This design was run with modified .lib files in place of the original ASAP7 PDK's. Gate delays, capacitances and power were changed (see the excerpt below), so these are not the results of the original ASAP7. The PDK's .lef, .gds and wire RC files are unchanged.

### src/rtl/frame_buffer_write_ctrl_multipage_if.sv
// frame_buffer_write_ctrl_multipage_if: FIFO-pop and RAM-write bundle of the frame buffer write controller.
//   empty   : capture FIFO empty; head word and sof valid when low
//   sof     : head word is pixel 0 of a frame
//   rd_en   : FIFO pop (combinational in the controller)
//   wr      : write strobe for the popped word, one cycle after rd_en
//   addr_wr : pixel-granular write address, held while wr is low
//   master  : FIFO/RAM side, slave: controller side
interface frame_buffer_write_ctrl_multipage_if #(
   parameter int ADDR_WIDTH = 32
);
   logic                  empty;
   logic                  sof;
   logic                  rd_en;
   logic                  wr;
   logic [ADDR_WIDTH-1:0] addr_wr;
   modport master (output empty, sof, input rd_en, wr, addr_wr);
   modport slave  (input empty, sof, output rd_en, wr, addr_wr);
endinterface

### src/rtl/frame_buffer_write_ctrl_multipage.sv
// frame_buffer_write_ctrl_multipage: N-page frame buffer write controller with reader-page avoidance.
//   clk_i, resetn_i        : clock, asynchronous active-low reset
//   enable_i               : run; deassertion takes effect only at a frame boundary
//   resolution_width_i/_depth_i : active pixels per line / lines per frame
//   bus (slave)            : FIFO pop and write strobe/address bundle
//   rd_active_i, rd_page_i : reader is scanning rd_page_i
//   wr_page_o, last_page_o : page being written, most recently completed page
//   page_valid_o           : sticky, at least one page completed
//   frame_done_o, sof_err_o, frame_drop_o : single-cycle event pulses
module frame_buffer_write_ctrl_multipage #(
   parameter int ADDR_WIDTH = 32,
   parameter int NUM_PAGES  = 3,
   parameter int PAGE_W     = 2
) (
   input  logic                 clk_i,
   input  logic                 resetn_i,
   input  logic                 enable_i,
   input  logic [15:0]          resolution_width_i,
   input  logic [15:0]          resolution_depth_i,
   input  logic                 rd_active_i,
   input  logic [PAGE_W-1:0]    rd_page_i,
   frame_buffer_write_ctrl_multipage_if.slave bus,
   output logic [PAGE_W-1:0]    wr_page_o,
   output logic [PAGE_W-1:0]    last_page_o,
   output logic                 page_valid_o,
   output logic                 frame_done_o,
   output logic                 sof_err_o,
   output logic                 frame_drop_o
);
   typedef enum logic [1:0] {IDLE, WAIT_SOF, WRITE, FLIP} state_t;

   state_t                  state_q;
   logic [ADDR_WIDTH-1:0]   page_size_q, base_q, count_q, addr_q;
   logic [PAGE_W-1:0]       wr_page_q, last_page_q;
   logic                    wr_q, page_valid_q, frame_done_q, sof_err_q, frame_drop_q;
   logic [31:0]             product_d;
   logic [ADDR_WIDTH-1:0]   page_size_d, base_d;
   logic [PAGE_W-1:0]       cand_a_d, cand_d;
   logic                    pop_d, last_pix_d;

   function automatic logic [PAGE_W-1:0] next_page(input logic [PAGE_W-1:0] p);
      return (p == PAGE_W'(NUM_PAGES - 1)) ? '0 : p + 1'b1;
   endfunction

   always_comb begin
      product_d   = 32'(resolution_width_i) * 32'(resolution_depth_i);
      page_size_d = ADDR_WIDTH'(product_d);
      cand_a_d    = next_page(wr_page_q);
      // skip the page the reader holds; with two pages this can land back on our own page
      cand_d      = (rd_active_i && cand_a_d == rd_page_i) ? next_page(cand_a_d) : cand_a_d;
      base_d      = ADDR_WIDTH'(cand_d) * page_size_q;
      pop_d       = (state_q == WAIT_SOF) ? (enable_i && page_size_d != '0 && !bus.empty)
                                          : (state_q == WRITE && !bus.empty);
      last_pix_d  = count_q == page_size_q - ADDR_WIDTH'(1);
   end

   assign bus.rd_en    = pop_d;
   assign bus.wr       = wr_q;
   assign bus.addr_wr  = addr_q;
   assign wr_page_o    = wr_page_q;
   assign last_page_o  = last_page_q;
   assign page_valid_o = page_valid_q;
   assign frame_done_o = frame_done_q;
   assign sof_err_o    = sof_err_q;
   assign frame_drop_o = frame_drop_q;

   always_ff @(posedge clk_i or negedge resetn_i) begin
      if (!resetn_i) begin
         state_q      <= IDLE;
         page_size_q  <= '0;
         base_q       <= '0;
         count_q      <= '0;
         addr_q       <= '0;
         wr_page_q    <= '0;
         last_page_q  <= '0;
         wr_q         <= 1'b0;
         page_valid_q <= 1'b0;
         frame_done_q <= 1'b0;
         sof_err_q    <= 1'b0;
         frame_drop_q <= 1'b0;
      end else begin
         // pops while hunting for SOF are discarded, every other pop is written
         wr_q         <= pop_d && (state_q == WRITE || bus.sof);
         frame_done_q <= 1'b0;
         sof_err_q    <= 1'b0;
         frame_drop_q <= 1'b0;
         case (state_q)
            IDLE: if (enable_i) state_q <= WAIT_SOF;
            WAIT_SOF: begin
               page_size_q <= page_size_d;
               if (!enable_i) state_q <= IDLE;
               else if (pop_d && bus.sof) begin
                  addr_q  <= base_q;
                  count_q <= (page_size_d == ADDR_WIDTH'(1)) ? '0 : ADDR_WIDTH'(1);
                  state_q <= (page_size_d == ADDR_WIDTH'(1)) ? FLIP : WRITE;
               end
            end
            WRITE: if (pop_d) begin
               if (bus.sof && count_q != '0) begin
                  sof_err_q <= 1'b1;
                  addr_q    <= base_q;
                  count_q   <= ADDR_WIDTH'(1);
               end else begin
                  addr_q  <= base_q + count_q;
                  count_q <= last_pix_d ? '0 : count_q + ADDR_WIDTH'(1);
                  if (last_pix_d) state_q <= FLIP;
               end
            end
            FLIP: begin
               frame_done_q <= 1'b1;
               last_page_q  <= wr_page_q;
               page_valid_q <= 1'b1;
               frame_drop_q <= cand_d == wr_page_q;
               wr_page_q    <= cand_d;
               base_q       <= base_d;
               state_q      <= enable_i ? WAIT_SOF : IDLE;
            end
            default: state_q <= IDLE;
         endcase
      end
   end
endmodule

### src/flat_wrapper.sv
// flat-port wrapper written by rule: the top's interface ports become plain ports
module frame_buffer_write_ctrl_multipage_flat 
#(
   parameter int ADDR_WIDTH = 32,
   parameter int NUM_PAGES  = 3,
   parameter int PAGE_W     = 2
)
  (clk_i, resetn_i, enable_i, resolution_width_i, resolution_depth_i, rd_active_i, rd_page_i, wr_page_o, last_page_o, page_valid_o, frame_done_o, sof_err_o, frame_drop_o, bus_empty, bus_sof, bus_rd_en, bus_wr, bus_addr_wr);
  frame_buffer_write_ctrl_multipage_if #(.ADDR_WIDTH(ADDR_WIDTH)) bus_i ();
  input  logic clk_i;
  input  logic resetn_i;
  input  logic enable_i;
  input  logic [15:0] resolution_width_i;
  input  logic [15:0] resolution_depth_i;
  input  logic rd_active_i;
  input  logic [PAGE_W-1:0] rd_page_i;
  output logic [PAGE_W-1:0] wr_page_o;
  output logic [PAGE_W-1:0] last_page_o;
  output logic page_valid_o;
  output logic frame_done_o;
  output logic sof_err_o;
  output logic frame_drop_o;
  input wire logic [$bits(bus_i.empty)-1:0] bus_empty;
  input wire logic [$bits(bus_i.sof)-1:0] bus_sof;
  output wire logic [$bits(bus_i.rd_en)-1:0] bus_rd_en;
  output wire logic [$bits(bus_i.wr)-1:0] bus_wr;
  output wire logic [$bits(bus_i.addr_wr)-1:0] bus_addr_wr;
  assign bus_i.empty = bus_empty;
  assign bus_i.sof = bus_sof;
  assign bus_rd_en = bus_i.rd_en;
  assign bus_wr = bus_i.wr;
  assign bus_addr_wr = bus_i.addr_wr;
  frame_buffer_write_ctrl_multipage #(.ADDR_WIDTH(ADDR_WIDTH), .NUM_PAGES(NUM_PAGES), .PAGE_W(PAGE_W)) u_core (.clk_i(clk_i), .resetn_i(resetn_i), .enable_i(enable_i), .resolution_width_i(resolution_width_i), .resolution_depth_i(resolution_depth_i), .rd_active_i(rd_active_i), .rd_page_i(rd_page_i), .bus(bus_i), .wr_page_o(wr_page_o), .last_page_o(last_page_o), .page_valid_o(page_valid_o), .frame_done_o(frame_done_o), .sof_err_o(sof_err_o), .frame_drop_o(frame_drop_o));
endmodule
### config.mk
export PLATFORM = asap7
export DESIGN_NAME = frame_buffer_write_ctrl_multipage_flat
export DESIGN_NICKNAME = d
export VERILOG_FILES = /design/src/rtl/frame_buffer_write_ctrl_multipage_if.sv /design/src/rtl/frame_buffer_write_ctrl_multipage.sv /design/src/flat_wrapper.sv
export SDC_FILE = /design/constraint.sdc
export NUM_CORES = 1
export LEC_CHECK = 0
export ABC_AREA = 1
export BC_NLDM_LIB_FILES = /design/modified/asap7sc7p5t_AO_RVT_FF_nldm_211120.lib /design/modified/asap7sc7p5t_INVBUF_RVT_FF_nldm_220122.lib /design/modified/asap7sc7p5t_OA_RVT_FF_nldm_211120.lib /design/modified/asap7sc7p5t_SIMPLE_RVT_FF_nldm_211120.lib /design/modified/asap7sc7p5t_SEQ_RVT_FF_nldm_220123.lib
export BUFFER_PORTS_ARGS = -buffer_cell BUFx2_ASAP7_75t_R
export CAP_MARGIN = 20
export CORE_MARGIN = 1.2
export CORE_UTILIZATION = 45
export CORNER = BC
export CTS_CLUSTER_DIAMETER = 15
export DETAILED_ROUTE_END_ITERATION = 12
export PLACE_DENSITY = 0.61
export SETUP_SLACK_MARGIN = 50.0
export SYNTH_ARGS = -nofsm -noshare
export SYNTH_HDL_FRONTEND = slang
export SYNTH_SLANG_ARGS = --single-unit
### constraint.sdc
# times in ps, capacitances in fF
create_clock -name clk_i -period 5050 [get_ports clk_i]
set_input_delay 1515 -clock clk_i [delete_from_list [all_inputs] [get_ports clk_i]]
set_output_delay 1515 -clock clk_i [all_outputs]
set_load 5 [all_outputs]
### asap7_excerpts/config.mk
# Some lines of asap7/config.mk
# The design's config.mk overrides what is set with ?=.
export DONT_USE_CELLS          = *x1p*_ASAP7* *xp*_ASAP7*
export DONT_USE_CELLS          += SDF* ICG*
export IO_PLACER_H             ?= M4
export IO_PLACER_V             ?= M5
export PLACE_DENSITY ?= 0.60
export MIN_ROUTING_LAYER       ?= M2
export MIN_CLK_ROUTING_LAYER   ?= M4
export MAX_ROUTING_LAYER       ?= M7
### asap7_excerpts/tech.lef
# Some lines of asap7/lef/asap7_tech_1x_201209.lef
LAYER M2
  TYPE ROUTING ;
  DIRECTION HORIZONTAL ;
  WIDTH 0.018 ;
  PITCH 0.045 0.036 ;
END M2
LAYER M3
  TYPE ROUTING ;
  DIRECTION VERTICAL ;
  PITCH 0.036 ;
  WIDTH 0.018 ;
END M3
LAYER M4
  TYPE ROUTING ;
  DIRECTION HORIZONTAL ;
  PITCH 0.048 ;
  WIDTH 0.024 ;
END M4
LAYER M5
  TYPE ROUTING ;
  DIRECTION VERTICAL ;
  PITCH 0.048 ;
  WIDTH 0.024 ;
END M5
LAYER M6
  TYPE ROUTING ;
  DIRECTION HORIZONTAL ;
  PITCH 0.064 ;
  WIDTH 0.032 ;
END M6
LAYER M7
  TYPE ROUTING ;
  DIRECTION VERTICAL ;
  PITCH 0.064 ;
  WIDTH 0.032 ;
  TYPE ROUTING ;
  DIRECTION VERTICAL ;
END M7
# Some lines of asap7/lef/asap7sc7p5t_28_R_1x_220121a.lef
SITE asap7sc7p5t
  CLASS CORE ;
  SIZE 0.054 BY 0.270 ;
END asap7sc7p5t
### asap7_excerpts/setRC.tcl
# Some lines of asap7/setRC.tcl
# Resistance in kohm and capacitance in fF, per um of wire. Final timing uses extracted values instead.
set_layer_rc -layer M2 -resistance 4.62311E-02 -capacitance 1.84542E-01
set_layer_rc -layer M3 -resistance 3.63251E-02 -capacitance 1.53955E-01
set_layer_rc -layer M4 -resistance 2.03083E-02 -capacitance 1.89434E-01
set_layer_rc -layer M5 -resistance 1.93005E-02 -capacitance 1.71593E-01
set_layer_rc -layer M6 -resistance 1.18619E-02 -capacitance 1.76146E-01
set_layer_rc -layer M7 -resistance 1.25311E-02 -capacitance 1.47030E-01
set_wire_rc -signal -resistance 3.23151E-02 -capacitance 1.73323E-01
set_wire_rc -clock -resistance 5.13971E-02 -capacitance 1.44549E-01
### asap7_excerpts/modified/cells.lib
/* modified .lib: these are not the original PDK's values */
/* Excerpt of the modified library that the flow read. It holds, for a selection of cell families,
   the type with the most instances after synthesis. It also covers part of the worst setup path
   after layout. Some of that path's arcs have their delay table, with only the index points near
   the path's slews and loads. Of an arc's conditions, only those that set its delay on the path are
   kept. Further tables are examples, with their first few index points only. Units and nominal
   conditions, the same in each file, are given once. Other cells, attributes and tables are
   omitted. */
/* /design/modified/asap7sc7p5t_AO_RVT_FF_nldm_211120.lib (modified) */
library (asap7sc7p5t_AO_RVT_FF_nldm_211120) {
  delay_model : table_lookup;
  capacitive_load_unit (1,ff);
  leakage_power_unit : "1pW";
  time_unit : "1ps";
  voltage_unit : "1V";
  nom_voltage : 0.77;
  lu_table_template (delay_template_7x7_x1) {
    variable_1 : input_net_transition;
    variable_2 : total_output_net_capacitance;
  }
  cell (AO21x1_ASAP7_75t_R) {
    area : 0.08748;
    leakage_power () {
      value : 87.7562;
    }
    pin (Y) {
      direction : output;
      function : "(A1 * A2) + (B)";
      timing () {
        related_pin : "A1";
        timing_sense : positive_unate;
        timing_type : combinational;
        cell_fall (delay_template_7x7_x1) {
          index_1 ("10, 20");
          index_2 ("0.72, 1.44, 2.88");
          values ( \
            "15.2771, 17.3943, 21.0686", \
            "18.0671, 20.2017, 23.8829" \
          );
        }
      }
    }
    pin (A1) {
      direction : input;
      capacitance : 0.79361;
      rise_capacitance : 0.79361;
      fall_capacitance : 0.782844;
    }
    pin (A2) {
      direction : input;
      capacitance : 0.811741;
      rise_capacitance : 0.811741;
      fall_capacitance : 0.811521;
    }
    pin (B) {
      direction : input;
      capacitance : 0.812113;
      rise_capacitance : 0.802327;
      fall_capacitance : 0.812113;
    }
  }
}
/* /design/modified/asap7sc7p5t_INVBUF_RVT_FF_nldm_220122.lib (modified) */
library (asap7sc7p5t_INVBUF_RVT_FF_nldm_211120) {
  lu_table_template (delay_template_7x7_x1) {
    variable_1 : input_net_transition;
    variable_2 : total_output_net_capacitance;
  }
  cell (BUFx2_ASAP7_75t_R) {
    area : 0.0729;
    leakage_power () {
      value : 99.1556;
    }
    pin (Y) {
      direction : output;
      function : "A";
      timing () {
        related_pin : "A";
        timing_sense : positive_unate;
        timing_type : combinational;
        cell_rise (delay_template_7x7_x1) {
          index_1 ("20, 40, 80");
          index_2 ("2.88, 5.76");
          values ( \
            "31.0403, 37.5894", \
            "37.0944, 43.6651", \
            "44.9624, 51.6867" \
          );
        }
      }
    }
    pin (A) {
      direction : input;
      capacitance : 0.69245;
      rise_capacitance : 0.69245;
      fall_capacitance : 0.692047;
    }
  }
  cell (INVx1_ASAP7_75t_R) {
    area : 0.04374;
    leakage_power () {
      value : 31.9639;
    }
    pin (Y) {
      direction : output;
      function : "!A";
      timing () {
        related_pin : "A";
        timing_sense : negative_unate;
        timing_type : combinational;
        cell_rise (delay_template_7x7_x1) {
          index_1 ("20, 40");
          index_2 ("0.72, 1.44, 2.88, 5.76");
          values ( \
            "13.1164, 17.4474, 24.2722, 35.7536", \
            "17.4897, 23.2332, 32.3755, 46.219" \
          );
        }
      }
    }
    pin (A) {
      direction : input;
      capacitance : 0.984551;
      rise_capacitance : 0.984496;
      fall_capacitance : 0.984551;
    }
  }
}
/* /design/modified/asap7sc7p5t_OA_RVT_FF_nldm_211120.lib (modified) */
library (asap7sc7p5t_OA_RVT_FF_nldm_211120) {
  lu_table_template (delay_template_7x7_x1) {
    variable_1 : input_net_transition;
    variable_2 : total_output_net_capacitance;
  }
  cell (OA21x2_ASAP7_75t_R) {
    area : 0.10206;
    leakage_power () {
      value : 94.7144;
    }
    pin (Y) {
      direction : output;
      function : "(A1 * B) + (A2 * B)";
      timing () {
        related_pin : "A1";
        timing_sense : positive_unate;
        timing_type : combinational;
        cell_rise (delay_template_7x7_x1) {
          index_1 ("5, 10");
          index_2 ("1.44, 2.88");
          values ( \
            "19.7251, 22.9166", \
            "21.5682, 24.7605" \
          );
        }
      }
    }
    pin (A1) {
      direction : input;
      capacitance : 0.859516;
      rise_capacitance : 0.848067;
      fall_capacitance : 0.859516;
    }
    pin (A2) {
      direction : input;
      capacitance : 0.901401;
      rise_capacitance : 0.901401;
      fall_capacitance : 0.901305;
    }
    pin (B) {
      direction : input;
      capacitance : 0.884486;
      rise_capacitance : 0.884486;
      fall_capacitance : 0.87466;
    }
  }
}
/* /design/modified/asap7sc7p5t_SIMPLE_RVT_FF_nldm_211120.lib (modified) */
library (asap7sc7p5t_SIMPLE_RVT_FF_nldm_250407) {
  lu_table_template (delay_template_7x7) {
    variable_1 : input_net_transition;
    variable_2 : total_output_net_capacitance;
  }
  power_lut_template (power_template_7x7) {
    variable_1 : input_transition_time;
    variable_2 : total_output_net_capacitance;
  }
  cell (AND2x2_ASAP7_75t_R) {
    area : 0.08748;
    cell_leakage_power : 129.773;
    leakage_power () {
      value : 129.773;
    }
    pin (Y) {
      direction : output;
      function : "(A * B)";
      internal_power () {
        related_pin : "B";
        rise_power (power_template_7x7) {
          index_1 ("5, 10");
          index_2 ("1.44, 2.88");
          values ( \
            "0.34071, 0.352087", \
            "0.335558, 0.345503" \
          );
        }
      }
    }
    pin (A) {
      direction : input;
      capacitance : 0.757806;
      rise_capacitance : 0.757806;
      fall_capacitance : 0.742676;
    }
    pin (B) {
      direction : input;
      capacitance : 0.773195;
      rise_capacitance : 0.772026;
      fall_capacitance : 0.773195;
    }
  }
  cell (AND5x1_ASAP7_75t_R) {
    area : 0.11664;
    pin (Y) {
      direction : output;
      function : "(A * B * C * D * E)";
      timing () {
        related_pin : "A";
        timing_sense : positive_unate;
        timing_type : combinational;
        cell_fall (delay_template_7x7) {
          index_1 ("10, 20");
          index_2 ("5.76, 11.52");
          values ( \
            "29.4454, 44.0211", \
            "32.8175, 47.3917" \
          );
        }
      }
    }
    pin (A) {
      direction : input;
      capacitance : 0.758147;
      rise_capacitance : 0.755645;
      fall_capacitance : 0.758147;
    }
    pin (B) {
      direction : input;
      capacitance : 0.698192;
      rise_capacitance : 0.698192;
      fall_capacitance : 0.684617;
    }
    pin (C) {
      direction : input;
      capacitance : 0.696299;
      rise_capacitance : 0.696299;
      fall_capacitance : 0.681513;
    }
    pin (D) {
      direction : input;
      capacitance : 0.695867;
      rise_capacitance : 0.695867;
      fall_capacitance : 0.680271;
    }
    pin (E) {
      direction : input;
      capacitance : 0.750943;
      rise_capacitance : 0.750943;
      fall_capacitance : 0.734182;
    }
  }
  cell (FAx1_ASAP7_75t_R) {
    area : 0.20412;
    cell_leakage_power : 129.433;
    leakage_power () {
      value : 129.433;
    }
    pin (CON) {
      direction : output;
      function : "(!A * !B) + (!A * !CI) + (!B * !CI)";
      timing () {
        related_pin : "B";
        timing_sense : negative_unate;
        timing_type : combinational;
        when : "(!A * CI)";
        cell_rise (delay_template_7x7) {
          index_1 ("40, 80");
          index_2 ("0.72, 1.44");
          values ( \
            "26.4558, 31.4226", \
            "34.2296, 40.6313" \
          );
        }
      }
      internal_power () {
        related_pin : "CI";
        rise_power (power_template_7x7) {
          index_1 ("5, 10, 20");
          index_2 ("0.72, 1.44, 2.88");
          values ( \
            "0.428485, 0.431436, 0.43361", \
            "0.422179, 0.426807, 0.430804", \
            "0.412257, 0.419007, 0.425554" \
          );
        }
      }
    }
    pin (SN) {
      direction : output;
      function : "(A * B * !CI) + (A * !B * CI) + (!A * B * CI) + (!A * !B * !CI)";
    }
    pin (A) {
      direction : input;
      capacitance : 2.5541;
      rise_capacitance : 2.5541;
      fall_capacitance : 2.55175;
    }
    pin (B) {
      direction : input;
      capacitance : 2.80247;
      rise_capacitance : 2.79839;
      fall_capacitance : 2.80247;
    }
    pin (CI) {
      direction : input;
      capacitance : 2.06411;
      rise_capacitance : 2.0613;
      fall_capacitance : 2.06411;
    }
  }
  cell (NAND2x1_ASAP7_75t_R) {
    area : 0.08748;
    cell_leakage_power : 80.3251;
    leakage_power () {
      value : 80.3251;
    }
    pin (Y) {
      direction : output;
      function : "(!A) + (!B)";
    }
    pin (A) {
      direction : input;
      capacitance : 1.15451;
      rise_capacitance : 1.15451;
      fall_capacitance : 1.11848;
    }
    pin (B) {
      direction : input;
      capacitance : 1.15619;
      rise_capacitance : 1.15447;
      fall_capacitance : 1.15619;
    }
  }
  cell (NAND3x1_ASAP7_75t_R) {
    area : 0.16038;
    pin (Y) {
      direction : output;
      function : "(!A) + (!B) + (!C)";
      timing () {
        related_pin : "B";
        timing_sense : negative_unate;
        timing_type : combinational;
        cell_rise (delay_template_7x7) {
          index_1 ("10, 20");
          index_2 ("1.44, 2.88, 5.76");
          values ( \
            "17.9249, 23.4557, 34.255", \
            "22.5244, 28.098, 38.9402" \
          );
        }
      }
    }
    pin (A) {
      direction : input;
      capacitance : 1.52013;
      rise_capacitance : 1.51541;
      fall_capacitance : 1.52013;
    }
    pin (B) {
      direction : input;
      capacitance : 1.4787;
      rise_capacitance : 1.4787;
      fall_capacitance : 1.43068;
    }
    pin (C) {
      direction : input;
      capacitance : 1.42675;
      rise_capacitance : 1.42675;
      fall_capacitance : 1.37357;
    }
  }
  cell (NOR2x1_ASAP7_75t_R) {
    area : 0.08748;
    cell_leakage_power : 52.2951;
    leakage_power () {
      value : 52.2951;
    }
    pin (Y) {
      direction : output;
      function : "(!A * !B)";
      timing () {
        related_pin : "A";
        timing_sense : negative_unate;
        timing_type : combinational;
        cell_rise (delay_template_7x7) {
          index_1 ("5, 10, 20");
          index_2 ("0.72, 1.44");
          values ( \
            "8.64918, 11.0573", \
            "10.2028, 12.6877", \
            "12.2043, 15.167" \
          );
        }
      }
    }
    pin (A) {
      direction : input;
      capacitance : 1.60148;
      rise_capacitance : 1.54754;
      fall_capacitance : 1.60148;
    }
    pin (B) {
      direction : input;
      capacitance : 1.62316;
      rise_capacitance : 1.62316;
      fall_capacitance : 1.62028;
    }
  }
  cell (OR5x1_ASAP7_75t_R) {
    area : 0.11664;
    cell_leakage_power : 70.1821;
    leakage_power () {
      value : 70.1821;
    }
    pin (Y) {
      direction : output;
      function : "(A) + (B) + (C) + (D) + (E)";
      timing () {
        related_pin : "A";
        timing_sense : positive_unate;
        timing_type : combinational;
        cell_rise (delay_template_7x7) {
          index_1 ("5, 10");
          index_2 ("0.72, 1.44, 2.88");
          values ( \
            "16.2516, 19.1552, 24.4244", \
            "18.3109, 21.2141, 26.496" \
          );
        }
      }
    }
    pin (A) {
      direction : input;
      capacitance : 0.669461;
      rise_capacitance : 0.669461;
      fall_capacitance : 0.667214;
    }
    pin (B) {
      direction : input;
      capacitance : 0.616524;
      rise_capacitance : 0.603079;
      fall_capacitance : 0.616524;
    }
    pin (C) {
      direction : input;
      capacitance : 0.614159;
      rise_capacitance : 0.600062;
      fall_capacitance : 0.614159;
    }
    pin (D) {
      direction : input;
      capacitance : 0.614638;
      rise_capacitance : 0.599446;
      fall_capacitance : 0.614638;
    }
    pin (E) {
      direction : input;
      capacitance : 0.662746;
      rise_capacitance : 0.646586;
      fall_capacitance : 0.662746;
    }
  }
  cell (TIEHIx1_ASAP7_75t_R) {
    area : 0.04374;
    cell_leakage_power : 0.804307;
    leakage_power () {
      value : 0.804307;
    }
    pin (H) {
      direction : output;
      function : "1";
    }
  }
  cell (XOR2x2_ASAP7_75t_R) {
    area : 0.16038;
    cell_leakage_power : 227.117;
    leakage_power () {
      value : 227.117;
    }
    pin (Y) {
      direction : output;
      function : "(A * !B) + (!A * B)";
      timing () {
        related_pin : "B";
        timing_sense : non_unate;
        timing_type : combinational;
        cell_rise (delay_template_7x7) {
          index_1 ("5, 10, 20");
          index_2 ("1.44, 2.88, 5.76");
          values ( \
            "34.4466, 38.243, 44.7396", \
            "36.8185, 40.6258, 47.106", \
            "41.1108, 44.9148, 51.3983" \
          );
        }
      }
    }
    pin (A) {
      direction : input;
      capacitance : 1.49374;
      rise_capacitance : 1.37808;
      fall_capacitance : 1.49374;
    }
    pin (B) {
      direction : input;
      capacitance : 1.62261;
      rise_capacitance : 1.62261;
      fall_capacitance : 1.6128;
    }
  }
}
/* /design/modified/asap7sc7p5t_SEQ_RVT_FF_nldm_220123.lib (modified) */
library (asap7sc7p5t_SEQ_RVT_FF_nldm_220123) {
  lu_table_template (delay_template_7x7) {
    variable_1 : input_net_transition;
    variable_2 : total_output_net_capacitance;
  }
  power_lut_template (passive_power_template_7x1) {
    variable_1 : input_transition_time;
  }
  cell (DFFASRHQNx1_ASAP7_75t_R) {
    area : 0.37908;
    leakage_power () {
      value : 274.566;
    }
    pin (QN) {
      direction : output;
      function : "IQN";
      timing () {
        related_pin : "CLK";
        timing_sense : non_unate;
        timing_type : rising_edge;
        cell_rise (delay_template_7x7) {
          index_1 ("5, 10, 20");
          index_2 ("0.72, 1.44, 2.88");
          values ( \
            "47.2882, 51.809, 59.2709", \
            "49.2275, 53.7613, 61.2268", \
            "52.6935, 57.2278, 64.6926" \
          );
        }
      }
    }
    pin (CLK) {
      direction : input;
      capacitance : 0.709444;
      rise_capacitance : 0.709444;
      fall_capacitance : 0.709171;
      internal_power () {
        when : "(!D * !RESETN * !SETN * !QN)";
        rise_power (passive_power_template_7x1) {
          index_1 ("5, 10");
          values ( \
            "0.197355, 0.194499" \
          );
        }
      }
    }
    pin (D) {
      direction : input;
      capacitance : 0.879035;
      rise_capacitance : 0.879035;
      fall_capacitance : 0.874921;
    }
    pin (RESETN) {
      direction : input;
      capacitance : 1.1321;
      rise_capacitance : 1.1321;
      fall_capacitance : 1.12843;
    }
    pin (SETN) {
      direction : input;
      capacitance : 1.64189;
      rise_capacitance : 1.63858;
      fall_capacitance : 1.64189;
    }
    ff (IQN,IQNN) {
      clear : "!SETN";
      clocked_on : "CLK";
      next_state : "!D";
      preset : "!RESETN";
    }
  }
}
# results with the modified .lib
-- Word-level counts from Yosys, hierarchy flattened
Cells that the tools add are included.
- flip-flop bits (word level): 139
- word-level logic and storage cells: 80
- bits of input ports: 40
- output and inout port bits: 42
- reductions and logical operators: 15
- multiplexer cells: 30
- $mul: 2
- eq/ne operators: 16
- add/sub/neg operators: 5
- operators with widths (operator ; count):
    $mux 32 ; 9
    $pmux 32 s2 ; 2
    $reduce_bool 32->1 ; 2
    $add 32x1->32 const B ; 1
    $add 32x32->32 ; 1
    $eq 32x1->1 const B ; 1
    $eq 32x32->1 ; 1
    $mul 16x16->32 ; 1
    $mul 2x32->32 ; 1
    $sub 32x1->32 const B ; 1
    $mux 2 ; 9
    $mux 1 ; 9
    $eq 2x2->1 const B ; 4
    $ne 2x2->1 const B ; 4
    $pmux 2 s4 ; 1
    $logic_and 1x1->1 ; 7
    $reduce_and 5->1 ; 1
    $add 2x1->2 const B ; 2
    $eq 2x2->1 ; 2
    $ne 2x1->1 const B ; 2
    $reduce_and 4->1 ; 1
    $ne 3x3->1 const B ; 1
    $eq 2x1->1 const B ; 1
    $logic_not 2->1 ; 1
    other kinds (3) ; 3

-- Longest topological paths before layout
- depth after elaboration: 9
- gate-level depth with buffers: 35
- gate-level depth less buffers: 33

-- Least setup slack after synthesis
Ideal clock, no wire load.
- kind: input -> output
- from: input port resolution_width_i[15]
- to: output port bus_rd_en
- arrival: 2405.1 ps
- setup slack: 1129.9 ps
- stages: 30
- path buffers: 2
- data required time: 3535.0 ps
- path through: BUFx3 -> BUFx2 -> AND2x2 -> FAx1 -> INVx1 -> FAx1 -> INVx1 -> FAx1 -> INVx1 -> FAx1 -> INVx1 -> FAx1 -> INVx1 -> FAx1 -> XOR2x2 -> AND2x2 -> AO21x1 -> AO221x1 -> AO21x1 -> AO21x1 -> AO21x1 -> AO21x1 -> AO21x1 -> XOR2x2 -> INVx1 -> AND5x1 -> NAND3x1 -> INVx1 -> AO21x1 -> NAND2x1
- longest elaborated chain between the ends: 5
- ends and longest elaborated chain (item ; RTL line ; RTL):
    start, declared ; flat_wrapper.sv:13 ; input logic [15:0] resolution_width_i;
    $mul 16x16->32 ; frame_buffer_write_ctrl_multipage.sv:46 ; product_d = 32'(resolution_width_i) * 32'(resolution_depth_i);
    $reduce_bool 32->1 ; frame_buffer_write_ctrl_multipage.sv:52 ; pop_d = (state_q == WAIT_SOF) ? (enable_i && page_size_d != '0 && !bus.empty)
    $logic_and 1x1->1 (2 in a row) ; frame_buffer_write_ctrl_multipage.sv:52 ;
    $mux 1 ; frame_buffer_write_ctrl_multipage.sv:52 ;
    end, declared ; flat_wrapper.sv:25 ; output wire logic [$bits(bus_i.rd_en)-1:0] bus_rd_en;
No other way between the ends.

-- Worst setup path in the final report
- from: input port resolution_depth_i[5]
- to: output port bus_rd_en
- longest elaborated chain between the ends: 5
- ends and longest elaborated chain (item ; RTL line ; RTL):
    start, declared ; flat_wrapper.sv:14 ; input logic [15:0] resolution_depth_i;
    $mul 16x16->32 ; frame_buffer_write_ctrl_multipage.sv:46 ;
    $reduce_bool 32->1 ; frame_buffer_write_ctrl_multipage.sv:52 ;
    $logic_and 1x1->1 (2 in a row) ; frame_buffer_write_ctrl_multipage.sv:52 ;
    $mux 1 ; frame_buffer_write_ctrl_multipage.sv:52 ;
No other way between the ends.

-- Use of the excerpt's cells after synthesis
- instances and area (cell ; count ; area (um2)):
    INVx1 ; 462 ; 20.208
    AND2x2 ; 343 ; 30.006
    AO21x1 ; 223 ; 19.508
    FAx1 ; 190 ; 38.783
    XOR2x2 ; 182 ; 29.189
    NOR2x1 ; 180 ; 15.746
    DFFASRHQNx1 ; 138 ; 52.313
    BUFx2 ; 105 ; 7.654
    NAND2x1 ; 83 ; 7.261
    NAND3x1 ; 19 ; 3.047
    OA21x2 ; 16 ; 1.633
    AND5x1 ; 12 ; 1.400
    OR5x1 ; 2 ; 0.233
    TIEHIx1 ; 1 ; 0.044
    other types (40) ; 396 ; 46.860
    total ; 2352 ; 273.885

-- Slew, load and delay along the final worst setup path
Extracted parasitics: loads include the wires, and delays are computed at the effective capacitance, not at the whole load.
- kind: input -> output
- input arrival: 1515.0 ps
- arcs (cell ; pins ; edge in and out ; wire delay to the input (ps) ; input transition (ps) ; output load (fF) ; arc delay (ps) ; arrival at the output (ps)):
    BUFx2 ; A to Y ; fall to fall ; 0.1 ; 0.2 ; 19.71 ; 50.6 ; 1565.6
    NAND2x1 ; A to Y ; fall to rise ; 8.6 ; 94.0 ; 2.11 ; 44.4 ; 1618.6
    FAx1 ; CI to SN ; rise to fall ; 0.1 ; 48.4 ; 2.92 ; 71.9 ; 1690.7
    FAx1 ; B to CON ; fall to rise ; 0.2 ; 66.6 ; 1.20 ; 35.5 ; 1726.4
    FAx1 ; CON to SN ; rise to fall ; 0.0 ; 44.1 ; 1.10 ; 17.6 ; 1744.1
    INVx1 ; A to Y ; fall to rise ; 0.1 ; 34.3 ; 2.22 ; 26.1 ; 1770.2
    FAx1 ; CI to SN ; rise to fall ; 0.2 ; 33.0 ; 1.15 ; 42.7 ; 1813.1
    INVx1 ; A to Y ; fall to rise ; 0.1 ; 30.7 ; 2.11 ; 24.2 ; 1837.4
    FAx1 ; CI to SN ; rise to fall ; 0.1 ; 30.7 ; 1.57 ; 47.8 ; 1885.3
    INVx1 ; A to Y ; fall to rise ; 0.3 ; 38.5 ; 2.90 ; 31.8 ; 1917.4
    FAx1 ; B to SN ; rise to fall ; 0.2 ; 39.9 ; 1.05 ; 43.5 ; 1961.1
    INVx1 ; A to Y ; fall to rise ; 0.0 ; 29.2 ; 2.87 ; 27.9 ; 1989.0
    [... 6 more ...] ; n/a ; n/a ; n/a ; n/a ; n/a ; n/a ; n/a
    AO21x1 ; A1 to Y ; fall to fall ; 0.4 ; 17.4 ; 2.68 ; 22.5 ; 2216.8
    AO21x1 ; A1 to Y ; fall to fall ; 0.2 ; 16.5 ; 2.47 ; 21.8 ; 2238.8
    AO21x1 ; A1 to Y ; fall to fall ; 0.2 ; 15.5 ; 2.36 ; 21.2 ; 2260.2
    AO21x1 ; A1 to Y ; fall to fall ; 0.1 ; 14.9 ; 2.73 ; 22.0 ; 2282.2
    XOR2x2 ; B to Y ; fall to rise ; 0.2 ; 16.7 ; 1.93 ; 41.0 ; 2323.4
    INVx1 ; A to Y ; rise to fall ; 0.1 ; 15.3 ; 1.56 ; 14.2 ; 2337.7
    AND5x1 ; A to Y ; fall to fall ; 0.0 ; 17.5 ; 1.67 ; 21.5 ; 2359.3
    NAND3x1 ; B to Y ; fall to rise ; 0.2 ; 12.5 ; 1.55 ; 19.5 ; 2378.9
    INVx1 ; A to Y ; rise to fall ; 0.3 ; 26.7 ; 0.89 ; 13.3 ; 2392.5
    AO21x1 ; A1 to Y ; fall to fall ; 0.1 ; 15.9 ; 2.19 ; 20.9 ; 2413.4
    NAND2x1 ; B to Y ; fall to rise ; 0.3 ; 14.2 ; 2.02 ; 17.6 ; 2431.3
    BUFx2 ; A to Y ; rise to rise ; 0.5 ; 33.3 ; 5.37 ; 40.3 ; 2472.1
- arrival: 2473.1 ps
- data required time: 3535.0 ps
- setup slack: 1061.9 ps

# results with the modified .lib
==> impl_metrics.csv <==
group,metric,value,unit
outcome,status,"finished, final reports clean",
flow_run,max_cap_violations,0,
logic_synthesis,syn_inst,2352,
finish,finalInstanceArea,286,µm²
grt,grt_max_degree,76,
placement,place_area,280,µm²
clock_tree,clk_pin_slew,20,ps
min_path,hp-class,"reg2reg",
clock_tree,clock-sinks,138,
clock_tree,cts_resized,0,
placement,gp_congestion,0.576,
die,die_w,27.1,µm
logic_synthesis,synth_seq_area_share,19.1,%
worst_setup_path,cp_slowest_cell,"FAx1",
logic_synthesis,yosysTopAreaCell,"DFFASRHQNx1",
power_and_ir_drop,p_leak,226,nW
finish,instances_no_fill,2646,
timing,post-route-min-period,3988,ps
route,viasPerCell,6.92,
finish,nets,2684,
timing,worst_pin_slew,229,ps
clock_tree,cts_setup_buffers,0,
route,first_pass_iters,4,
logic_synthesis,synth-main-ff-cell,"DFFASRHQNx1",
worst_setup_path,path_buf_inv,8,
worst_setup_path,cpPeakStageDelay,73,ps
clock_tree,clock-root-buffer,"BUFx8",
finish,nFillCells,3174,
die,core_area,598,µm²
clock_tree,insertion_delay,110,ps
route,postRouteWirelength,5.17,mm
grt,grt_pass1_vias,17400,
grt,grt_first_pass_wirelength,8.53,mm
logic_synthesis,synth.area.top_cells,"DFFASRHQNx1 (19%), FAx1 (14%), AND2x2 (11%), XOR2x2 (11%), INVx1 (7.4%)",
die,core.rowCount,90,
timing,timing.hold.ws,65.4,ps
worst_setup_path,crit_family,"adder cells",
worst_setup_path,cp.arrival,2473,ps
logic_synthesis,yosys.cell_types.count,54,
route,route.detailed.drc,0,
die,die_h,27.1,µm
timing,setup_viol,0,
worst_setup_path,crit_fanout,18,
timing,period_share,79.0,%
clock_tree,clk_path_buf_depth,2,
worst_setup_path,end_kind,"primary output",
worst_setup_path,crit_required,3535,ps
timing,max_freq,0.251,GHz
die,start_util,45.8,%
timing,skew,10.9,ps
timing,setup_tns,0,ps
clock_tree,postCtsHoldBufs,0,
placement,port-buffer-count,80,
clock_tree,cts_buffers,17,
die,die-area,733,µm²
logic_synthesis,synthDominantCellAreaShare,19.1,%
route,wire_per_inst,1.95,µm
grt,grt.overflow.total,0,
logic_synthesis,ys_async_sr_fraction,100,%
die,ios,82,
grt,grt_use_total,8.72,%
timing,slew_violations,0,
clock_tree,htree_num_levels,4,
finish,syn_to_final_growth,4.45,%
route,drtIter0Drc,460,
worst_setup_path,path_common_cell,"AO21x1",
placement,dpl.cell_count,2615,
finish,drive_gt1_share,30.8,%
placement,dp_hpwl,4.24,mm
finish,final_util,47.8,%
timing,rsz0062_at_grt,"false",
route,ant_nets,0,
logic_synthesis,ys_ff_latch,138,
logic_synthesis,syn_area,274,µm²
power_and_ir_drop,p_per_area,2230,nW/µm²
logic_synthesis,post_synth.cell_area_avg,0.116,µm²
power_and_ir_drop,peakVddDrop,1230,µV
worst_setup_path,critical_path.startpoint_type,"input pin",
worst_setup_path,path_class,"in2out",
clock_tree,cts_tree,"done",
finish,diodes,0,
timing,slew_headroom,28.3,%
logic_synthesis,yosys_warnings,1,
timing,hold_viol,0,
route,vias,18300,
==> Yosys cell counts, types with 35 or more instances <==
library cell  instances
AND2x2              343
BUFx2               105
AOI21x1              35
INVx1               462
AO21x1              223
NOR2x1              180
NAND2x1              83
XOR2x2              182
AND3x1              126
AO221x1              44
DFFASRHQNx1         138
FAx1                190
==> flip-flops by register name, indices dropped and copies added, names as in the netlist <==
signal,count
u_core.frame_done_o,1
u_core.last_page_o,2
u_core.bus.wr,1
u_core.wr_page_o,2
u_core.page_valid_o,1
u_core.state_q,2
u_core.count_q,32
u_core.base_q,32
u_core.page_size_q,32
u_core.bus.addr_wr,32
u_core.sof_err_o,1
==> path summary, 6_finish.rpt <==
check,startpoint,to,slack (ps),cells past startpoint
max,resolution_depth_i[5],bus_rd_en,1062,29
min,u_core.bus.addr_wr[2],u_core.bus.addr_wr[2],65,2
max reg2reg,u_core.page_size_q[3],u_core.count_q[29],4345,18
min reg2reg,u_core.bus.addr_wr[2],u_core.bus.addr_wr[2],65,2
max in group asynchronous,resetn_i,u_core.base_q[17],3427,2
min in group asynchronous,resetn_i,u_core.bus.addr_wr[3],1431,1
==> cell families after synthesis <==
| family | after synthesis | synth area share (%) |
|---|---|---|
| AO/OA/AOI/OAI | 395 | 15.1 |
| adder cells (fa/ha/maj) | 192 | 14.3 |
| flip-flops | 138 | 19.1 |
| other | 2 | 0.0319 |
| AND/OR/NAND/NOR | 810 | 27.3 |
| buffers and inverters | 606 | 12.0 |
| XOR/XNOR | 209 | 12.3 |
==> layout by cell type, fill, tap and decap left out, drive strengths merged <==
master,n
AO21,253
INV,476
NOR2,181
FA,190
TIEHI,138
AND3,130
BUF,107
NOR3,2
AO32,7
AND2,346
OAI21,9
OA211,5
NAND2,89
AOI221,2
AO221,44
AND5,12
OA22,2
OR5,2
AOI21,35
OA21,16
TIELO,1
MAJ,2
AOI22,7
AO31,3
NAND3,22
DFFASRHQN,138
AND4,20
XOR2,185
AO22,5
XNOR2,24
OR3,3
OR4,1
AOI211,7
OR2,2
==> power breakdown <==
group / switching [mW] / leakage [nW] / internal [mW] / total (mW)
Sequential: 0.0241 / 21.5 / 0.0324 / 0.0566
Clock: 0.0256 / 7.01 / 0.0242 / 0.0498
Combinational: 0.344 / 198 / 0.188 / 0.532
==> layer usage <==
layer | vias to the layer above | GRT usage, % | wire, µm
M2 | 10500 | 20.9 | 2040
M6 | 0 | 0 | 0
M5 | 0 | 1.35 | 65
M7 | - | 0 | 0
M4 | 63 | 1.45 | 401
M3 | 837 | 18.5 | 2660
M1 | 6911 | - | -
==> tightest hold or removal path: stages, from the launching register on <==
cell and delay [ps]:
DFFASRHQNx1 52, INVx1 14, AO21x1 17
==> final cells by class <==
cell class | count | area [µm²] | area share (%)
repair buffers | 87 | 6.63 | 2.32
flip-flops and latches | 138 | 52.3 | 18.3
tie cells | 139 | 6.08 | 2.13
multi-input cells | 1606 | 189 | 66.0
inverters | 465 | 20.5 | 7.16
well taps | 180 | 5.25 | 1.83
clock inverters | 11 | 0.860 | 0.301
clock buffers | 20 | 5.66 | 1.98
==> metrics by stage <==
| stage | worst slack, ps | power [mW] |
|---|---|---|
| after floorplan | 1130 | 0.551 |
| after global routing | 1023 | 0.666 |
| after detailed placement | 1062 | 0.591 |
| after CTS | 1062 | 0.641 |
| final | 1062 | 0.638 |
| after global placement | 1069 | 0.586 |
Power figures use the tool's default switching activity.
